--- src/rtl/me_fetch_ctrl.sv ---
// Sequencer for the motion-estimation datapath: fetch current block, fetch reference window,
// run SAD compute, hand off result. Define ME_FETCH_CTRL_PERF_EN to add perf_cycles_o.
module me_fetch_ctrl #(
  parameter int CUR_ROWS    = 8,
  parameter int REF_ROWS    = 23,
  parameter int CALC_CYCLES = 16,
  parameter int MAX_OUTST   = 4,
  parameter int ROW_W       = 5,
  parameter int POS_W       = 8
) (
  input  logic             clk_i,
  input  logic             rst_i,
  input  logic             start_i,
  input  logic [POS_W-1:0] blk_x_i,
  input  logic [POS_W-1:0] blk_y_i,
  output logic [POS_W-1:0] blk_x_o,
  output logic [POS_W-1:0] blk_y_o,
  output logic             busy_o,
  output logic             mem_req_o,
  output logic             mem_sel_o,
  output logic [ROW_W-1:0] mem_row_o,
  input  logic             mem_gnt_i,
  input  logic             mem_rvalid_i,
  output logic             cur_we_o,
  output logic [ROW_W-1:0] cur_row_o,
  output logic             ref_we_o,
  output logic [ROW_W-1:0] ref_row_o,
  output logic             calc_en_o,
  output logic [ROW_W-1:0] calc_cnt_o,
  output logic             res_valid_o,
  input  logic             res_ready_i,
  output logic             done_o,
  output logic             err_o
`ifdef ME_FETCH_CTRL_PERF_EN
  ,
  output logic [15:0]      perf_cycles_o
`endif
);

  // One extra bit so the issue counter can reach the row count itself.
  localparam int CNT_W = ROW_W + 1;
  localparam logic [CNT_W-1:0] CUR_N     = CNT_W'(CUR_ROWS);
  localparam logic [CNT_W-1:0] REF_N     = CNT_W'(REF_ROWS);
  localparam logic [CNT_W-1:0] OUT_N     = CNT_W'(MAX_OUTST);
  localparam logic [ROW_W-1:0] CALC_LAST = ROW_W'(CALC_CYCLES - 1);

  typedef enum logic [2:0] {
    ST_IDLE,
    ST_FETCH_CUR,
    ST_FETCH_REF,
    ST_COMPUTE,
    ST_RESULT
  } state_t;

  state_t           state_reg;
  logic [CNT_W-1:0] issued_reg;
  logic [CNT_W-1:0] returned_reg;
  logic [ROW_W-1:0] calc_cnt_reg;
  logic [POS_W-1:0] blk_x_reg;
  logic [POS_W-1:0] blk_y_reg;
  logic             err_reg;

  logic             in_fetch;
  logic             grant;
  logic             accept;
  logic             last_ret;
  logic [CNT_W-1:0] rows;
  logic [CNT_W-1:0] outstanding;

  always_comb begin
    in_fetch    = (state_reg == ST_FETCH_CUR) || (state_reg == ST_FETCH_REF);
    rows        = (state_reg == ST_FETCH_REF) ? REF_N : CUR_N;
    outstanding = issued_reg - returned_reg;
    mem_req_o   = in_fetch && (issued_reg < rows) && (outstanding < OUT_N);
    grant       = mem_req_o && mem_gnt_i;
    // A return with nothing outstanding is stray and must not move any counter.
    accept      = in_fetch && mem_rvalid_i && (issued_reg != returned_reg);
    last_ret    = accept && (returned_reg == rows - CNT_W'(1));
  end

  always_ff @(posedge clk_i or posedge rst_i) begin
    if (rst_i) begin
      state_reg    <= ST_IDLE;
      issued_reg   <= '0;
      returned_reg <= '0;
      calc_cnt_reg <= '0;
      blk_x_reg    <= '0;
      blk_y_reg    <= '0;
      err_reg      <= 1'b0;
    end else begin
      if (mem_rvalid_i && !accept) begin
        err_reg <= 1'b1;
      end
      case (state_reg)
        ST_IDLE: begin
          if (start_i) begin
            blk_x_reg    <= blk_x_i;
            blk_y_reg    <= blk_y_i;
            issued_reg   <= '0;
            returned_reg <= '0;
            state_reg    <= ST_FETCH_CUR;
          end
        end
        ST_FETCH_CUR, ST_FETCH_REF: begin
          if (last_ret) begin
            issued_reg   <= '0;
            returned_reg <= '0;
            state_reg    <= (state_reg == ST_FETCH_CUR) ? ST_FETCH_REF : ST_COMPUTE;
          end else begin
            if (grant) begin
              issued_reg <= issued_reg + CNT_W'(1);
            end
            if (accept) begin
              returned_reg <= returned_reg + CNT_W'(1);
            end
          end
        end
        ST_COMPUTE: begin
          if (calc_cnt_reg == CALC_LAST) begin
            calc_cnt_reg <= '0;
            state_reg    <= ST_RESULT;
          end else begin
            calc_cnt_reg <= calc_cnt_reg + ROW_W'(1);
          end
        end
        ST_RESULT: begin
          if (res_ready_i) begin
            state_reg <= ST_IDLE;
          end
        end
        default: state_reg <= ST_IDLE;
      endcase
    end
  end

  assign blk_x_o     = blk_x_reg;
  assign blk_y_o     = blk_y_reg;
  assign busy_o      = (state_reg != ST_IDLE);
  assign mem_sel_o   = (state_reg == ST_FETCH_REF);
  assign mem_row_o   = issued_reg[ROW_W-1:0];
  assign cur_we_o    = accept && (state_reg == ST_FETCH_CUR);
  assign cur_row_o   = (state_reg == ST_FETCH_CUR) ? returned_reg[ROW_W-1:0] : '0;
  assign ref_we_o    = accept && (state_reg == ST_FETCH_REF);
  assign ref_row_o   = (state_reg == ST_FETCH_REF) ? returned_reg[ROW_W-1:0] : '0;
  assign calc_en_o   = (state_reg == ST_COMPUTE);
  assign calc_cnt_o  = calc_cnt_reg;
  assign res_valid_o = (state_reg == ST_RESULT);
  assign done_o      = (state_reg == ST_RESULT) && res_ready_i;
  assign err_o       = err_reg;

`ifdef ME_FETCH_CTRL_PERF_EN
  logic [15:0] perf_cnt_reg;
  logic [15:0] perf_out_reg;
  logic [15:0] perf_inc;

  // Counts busy cycles; the handshake cycle itself is included via perf_inc.
  assign perf_inc = (perf_cnt_reg == 16'hFFFF) ? perf_cnt_reg : perf_cnt_reg + 16'd1;

  always_ff @(posedge clk_i or posedge rst_i) begin
    if (rst_i) begin
      perf_cnt_reg <= '0;
      perf_out_reg <= '0;
    end else if (state_reg == ST_IDLE) begin
      if (start_i) begin
        perf_cnt_reg <= '0;
      end
    end else begin
      perf_cnt_reg <= perf_inc;
      if (done_o) begin
        perf_out_reg <= perf_inc;
      end
    end
  end

  assign perf_cycles_o = perf_out_reg;
`endif

endmodule

--- config.mk ---
export PLATFORM = asap7
export DESIGN_NAME = me_fetch_ctrl
export DESIGN_NICKNAME = d
export VERILOG_FILES = /design/src/rtl/me_fetch_ctrl.sv
export SDC_FILE = /design/constraint.sdc
export NUM_CORES = 1
export LEC_CHECK = 0
export BUFFER_PORTS_ARGS = -buffer_cell BUFx2_ASAP7_75t_R
export CAP_MARGIN = 20
export CORE_ASPECT_RATIO = 1.1
export CORE_MARGIN = 1.2
export CORE_UTILIZATION = 55
export CORNER = BC
export DETAILED_ROUTE_END_ITERATION = 7
export PLACE_DENSITY = 0.83
export SYNTH_ARGS = -nofsm -noshare
export SYNTH_HDL_FRONTEND = slang
export SYNTH_SLANG_ARGS = --single-unit
--- constraint.sdc ---
# times in ps, capacitances in fF
create_clock -name clk_i -period 270 [get_ports clk_i]
set_clock_uncertainty 10 [all_clocks]
set_input_delay 54 -clock clk_i [delete_from_list [all_inputs] [get_ports clk_i]]
set_output_delay 54 -clock clk_i [all_outputs]
set_load 10 [all_outputs]
==> results.yml, run 1 <==
outcome:
  status: "finished, violations left"
  violations: "setup timing"
route:
  finalWirelength_um: 839
  wl_m3_um: 427
  viasPerCell: 6.34
  routedWlPerCell_um: 1.79
  vias: 2966
  final_antenna_net_count: 0
  wl_m4_um: 97
  wl_m2_um: 273
  route.detailed.drc: 0
  drt_first_pass_iters: 2
  detail_route.iter0.violations: 61
hold_path:
  min_from: "mem_rvalid_i"
  hp-class: "primary input to flip-flop"
power:
  p_clk_share_pct: 6.7
  p_total_uw: 1710
  sequentialPowerShare_pct: 20.6
  internal-power_uw: 863
  powerDensity_nw_per_um2: 35100
  p_switching_uw: 847
  leakage_uw: 0.0300
  vdd_ir_drop_max_mv: 7.96
  netSwitchingFraction_pct: 49.5
  p_comb_share_pct: 72.7
critical_path:
  crit_path_top_delay_cell: "DFFASRHQNx1"
  arrival_ps: 238
  critPathLaunch: "returned_reg[0]"
  cp-end-kind: "output port"
  worstSetupPathType: "flip-flop to output port"
  worstReg2RegStart: "issued_reg[2]"
  crit_required_ps: 206
  slowest_delay_ps: 57
  cp-start-kind: "flip-flop"
  cp_cell_sequence: "INVx5, OA211x2, OA21x2, MAJx2, XOR2x2, AND2x4, BUFx12f"
  critPathMaxFanout: 5
cts:
  path_clk_slew_ps: 31
  cts_tree: "built"
  cts-htree-levels: 2
  numCtsBuffers: 5
  clock_latency_ps: 41
  cts_buffer_depth: 2
  clock-sinks: 37
  postCtsHoldBufs: 0
  root_buffer: "BUFx2"
timing:
  tightestPinTransition_ps: 101
  drv_slew: 0
  setup_ws_ps: -31.6
  min_period_over_period_pct: 112
  holdWs_ps: 12.8
  max_slew_margin_pct: 68.4
  post-route-min-period_ps: 302
  finalHoldViolCount: 0
  rsz0062_at_grt: "true"
  max_freq_mhz: 3320
  setup_viol: 8
yosys:
  synth_top_cells_by_area: "DFFASRHQNx1, OA21x2, NAND2x1"
  ys_seq_area_share_pct: 37.9
  synth.avg_cell_area_sq_um: 0.138
  synth_area_sq_um: 37.0
  synth_top_area_share_pct: 37.9
  synth_seq_cells: 37
  ys_warn_count: 1
  synth.largest_area_cell: "DFFASRHQNx1"
  syn_inst: 269
  synthDistinctLibCells: 45
floorplanning:
  initial_utilization_pct: 56.8
  num_rows: 31
  num_io_pins: 67
  coreArea_sq_um: 65.1
  dieHeight_um: 11.0
  die_width_um: 10.2
  dieArea_sq_um: 112
placement:
  postPlaceCellArea_sq_um: 45.2
  hpwlAfterDp_um: 616
  gp_congestion: 0.591
  port-buffer-count: 66
cells_and_area:
  seqCellArea_sq_um: 14.0
  drive_gt1_share_pct: 51.5
  areaGrowthSynthToFinish_pct: 31.5
  antenna-diode-count: 0
  design_area_sq_um: 48.7
  final_common_cell: "BUFx2"
  final_nets: 427
  fillers: 321
  final_cell_mix: "BUFx2, BUFx3, DFFASRHQNx1, TIEHIx1, INVx1"
  multi_input_area_sq_um: 18.9
global_routing:
  grt_max_degree: 33
  grt_overflow: 0
  grt_usage_pct: 8.87
  grt_pass1_wl_um: 1270
  grt_pass1_vias: 2672
job:
  drv_cap: 0
power groups by stage:
stage / clock [uW] / sequential [uW] / combinational, uW
after global placement: 0 / 359 / 1140
final: 114 / 353 / 1240
after detailed placement: 0 / 361 / 1140
after floorplan: 0 / 346 / 990
after CTS: 114 / 352 / 1190
after global routing: 120 / 357 / 1280
layer usage:
metal / share of wire, % / track usage, %
M7: 0 / 0
M6: 0 / 0
M5: 4.9 / 3.31
M4: 12 / 3.63
M3: 51 / 18.0
M2: 33 / 18.5
worst paths after layout:
path	to	slack, ps	cells past startpoint
max	mem_req_o	-32	7
min	err_o	13	2
max reg2reg	issued_reg[1]	-9	10
min reg2reg	err_o	37	2
max in group asynchronous	returned_reg[2]	168	3
min in group asynchronous	blk_x_o[5]	18	2
Yosys cell counts, drive strengths merged:
cell type	n
INV	46
DFFASRHQN	37
NAND2	24
OA21	23
AND2	20
BUF	20
XNOR2	15
AO21	11
AND3	8
OR3	8
AND4	7
NOR2	7
OA211	6
OAI21	4
OR5	4
AO22	3
AOI22	3
OA31	3
OR4	3
XOR2	3
AND5	2
AOI21	2
OR2	2
AO211	1
AO31	1
AO32	1
AOI221	1
MAJ	1
OA22	1
OAI22	1
TIEHI	1
area by class of cell:
class                           instances  share of cell area (%)
Multi-Input combinational cell        166                    38.8
Sequential cell                        37                    28.8
Timing Repair Buffer                  112                    19.5
Inverter                               46                    4.58
Tap cell                               62                    3.72
Tie cell                               37                    3.33
Clock buffer                            5                   0.749
Clock inverter                          3                   0.509
critical path: cells and delay by family, from the launching register on:
family | cells | cell delay, ps
buf+inv | 2 | 20
fa+ha+maj | 1 | 21
simple gates | 1 | 17
compound gates | 2 | 53
flops | 1 | 57
xor+xnor | 1 | 27
metrics by stage:
stage / util [%] / TNS (ps) / cells / worst slack [ps]
3_5_place_dp: 69.5 / 0 / 437 / 4.64
6_report: 74.8 / -79.8 / 468 / -31.6
3_3_place_gp: 69.5 / 0 / 437 / 6.38
5_1_grt: 74.8 / -144 / 468 / -37.7
2_1_floorplan: - / 0 / 305 / 8.25
4_1_cts: 73.5 / -64.0 / 462 / -28.6
cell families after synthesis:
group | share of synthesized area [%]
other | 0.118
DFF | 37.9
adders and majority gates | 0.355
and+or+nand+nor | 22.0
AOI/OAI and AO/OA | 19.7
xor gates and xnor gates | 8.04
buffers and inverters | 11.9
what timing repair did:
item | in CTS | in global routing
gates cloned | 0 | 1
endpoints found under the setup margin | 8 | 16
endpoints found under the hold margin | 0 | 0
setup buffers | 17 | 7
pin swaps | 13 | 10
resized for setup | 11 | 7
(Power assumes the default switching activity.)
==> run 2: changes to the inputs <==
- SETUP_SLACK_MARGIN: unset -> 40.0
==> results.yml, run 2 (synthesized netlist as in run 1, its figures left out) <==
outcome:
  status: "finished, violations left"
  violations: "setup timing"
power:
  powerDensity_nw_per_um2: 35700
  vdd_ir_drop_max_mv: 8.29
  leakage_uw: 0.0353
  p_total_uw: 1860
cts:
  path_clk_slew_ps: 29
  postCtsHoldBufs: 0
  cts_tree: "built"
  clock-sinks: 37
  root_buffer: "BUFx2"
  cts-htree-levels: 2
  numCtsBuffers: 5
  cts_buffer_depth: 2
  clock_latency_ps: 40
critical_path:
  critPathMaxFanout: 4
  worstReg2RegStart: "issued_reg[2]"
  worstSetupPathType: "flip-flop to output port"
  r2r_end: "issued_reg[1]"
  arrival_ps: 238
  cp-end-kind: "output port"
  crit_required_ps: 206
  r2r_setup_slack_ps: -13
  ff2ff_path_depth: 11
  cp-start-kind: "flip-flop"
timing:
  setup_viol: 9
  rsz0062_at_grt: "true"
  setup_ws_ps: -31.6
  holdWs_ps: 14.5
  min_period_over_period_pct: 112
  post-route-min-period_ps: 302
  max_slew_margin_pct: 72.1
  max_freq_mhz: 3320
  drv_slew: 0
  tns_ps: -116
  finalHoldViolCount: 0
  tightestPinTransition_ps: 89.3
floorplanning:
  dieHeight_um: 11.0
  coreArea_sq_um: 65.1
  initial_utilization_pct: 56.8
  die_width_um: 10.2
  num_rows: 31
  num_io_pins: 67
  dieArea_sq_um: 112
job:
  drv_cap: 0
global_routing:
  grt_pass1_wl_um: 1380
  grt_max_degree: 38
  grt_pass1_vias: 2857
  grt_overflow: 0
  grt_usage_pct: 9.63
cells_and_area:
  final_cell_mix: "BUFx2, BUFx3, DFFASRHQNx1, TIEHIx1, INVx1"
  utilization_pct: 79.9
  antenna-diode-count: 0
  drive_gt1_share_pct: 53.8
  areaGrowthSynthToFinish_pct: 40.6
  final_common_cell: "BUFx2"
  fillers: 283
  final_nets: 437
  fin_cells: 478
route:
  detail_route.iter0.violations: 97
  viasPerCell: 6.37
  vias: 3043
  route.detailed.drc: 0
  finalWirelength_um: 892
  routedWlPerCell_um: 1.87
  drt_first_pass_iters: 4
  final_antenna_net_count: 0
placement:
  gp_congestion: 0.547
  port-buffer-count: 66
  hpwlAfterDp_um: 617
  dp.cells: 439
hold_path:
  whs_endpoint: "blk_x_o[3]"
  min_from: "blk_x_i[3]"
  hold_path_depth: 2
  hp-class: "primary input to flip-flop"
==> run 2: worst max-delay path by stage <==
stage / start / slack, ps / depth (start not counted) / end
after global placement: issued_reg[5] / 8 / 7 / mem_req_o
after CTS: issued_reg[5] / -27 / 7 / mem_req_o
after floorplan: returned_reg[1] / 16 / 6 / mem_req_o
final: returned_reg[5] / -32 / 7 / mem_req_o
after global routing: returned_reg[2] / -37 / 7 / mem_req_o
after detailed placement: returned_reg[2] / 5 / 7 / mem_req_o
==> run 2: per-layer routing <==
metal	part of all wire (%)	vias up	wire length, um	GRT usage [%]
M7	0	-	0	0
M5	4.6	0	41	3.45
M1	-	1124	-	-
M3	51	262	459	20.4
M2	32	1612	283	20.4
M6	0	0	0	0
M4	12	45	107	2.48
==> run 2: power by group <==
group	total (uW)	switching (uW)	internal [uW]
Sequential	352	60.7	291
Combinational	1390	748	637
Clock	121	74.7	46.2
Total	1860	883	975
==> run 2: final cells by class <==
| class | count | area, sq um | area share (%) |
|---|---|---|---|
| Clock buffer | 6 | 0.539 | 1.04 |
| Timing Repair Buffer | 123 | 12.3 | 23.7 |
| Sequential cell | 37 | 14.0 | 27.0 |
| Multi-Input combinational cell | 165 | 19.1 | 36.8 |
| Inverter | 46 | 2.36 | 4.54 |
| Clock inverter | 2 | 0.160 | 0.308 |
| Tie cell | 37 | 1.62 | 3.11 |
| Tap cell | 62 | 1.81 | 3.48 |
==> run 2: worst max-delay path: stages (launching register included) <==
cell         delay, ps
DFFASRHQNx1         56
XNOR2x1             29
AO21x1              22
OAI22x1             14
AND2x6              19
AND4x1              24
AND2x4              17
BUFx12f             14
==> run 2: what timing repair did <==
action / CTS / global route
resized for setup: 81 / 7
endpoints found under the setup margin: 33 / 34
pin swaps: 24 / 14
setup buffers: 18 / 13
==> run 2: per-stage QoR <==
stage	cell area (sq um)	worst slack (ps)
2_1_floorplan	38.7	16.1
5_1_grt	52.0	-37.0
4_1_cts	50.5	-27.3
6_report	52.0	-31.6
3_3_place_gp	45.4	7.59
3_5_place_dp	45.4	5.40
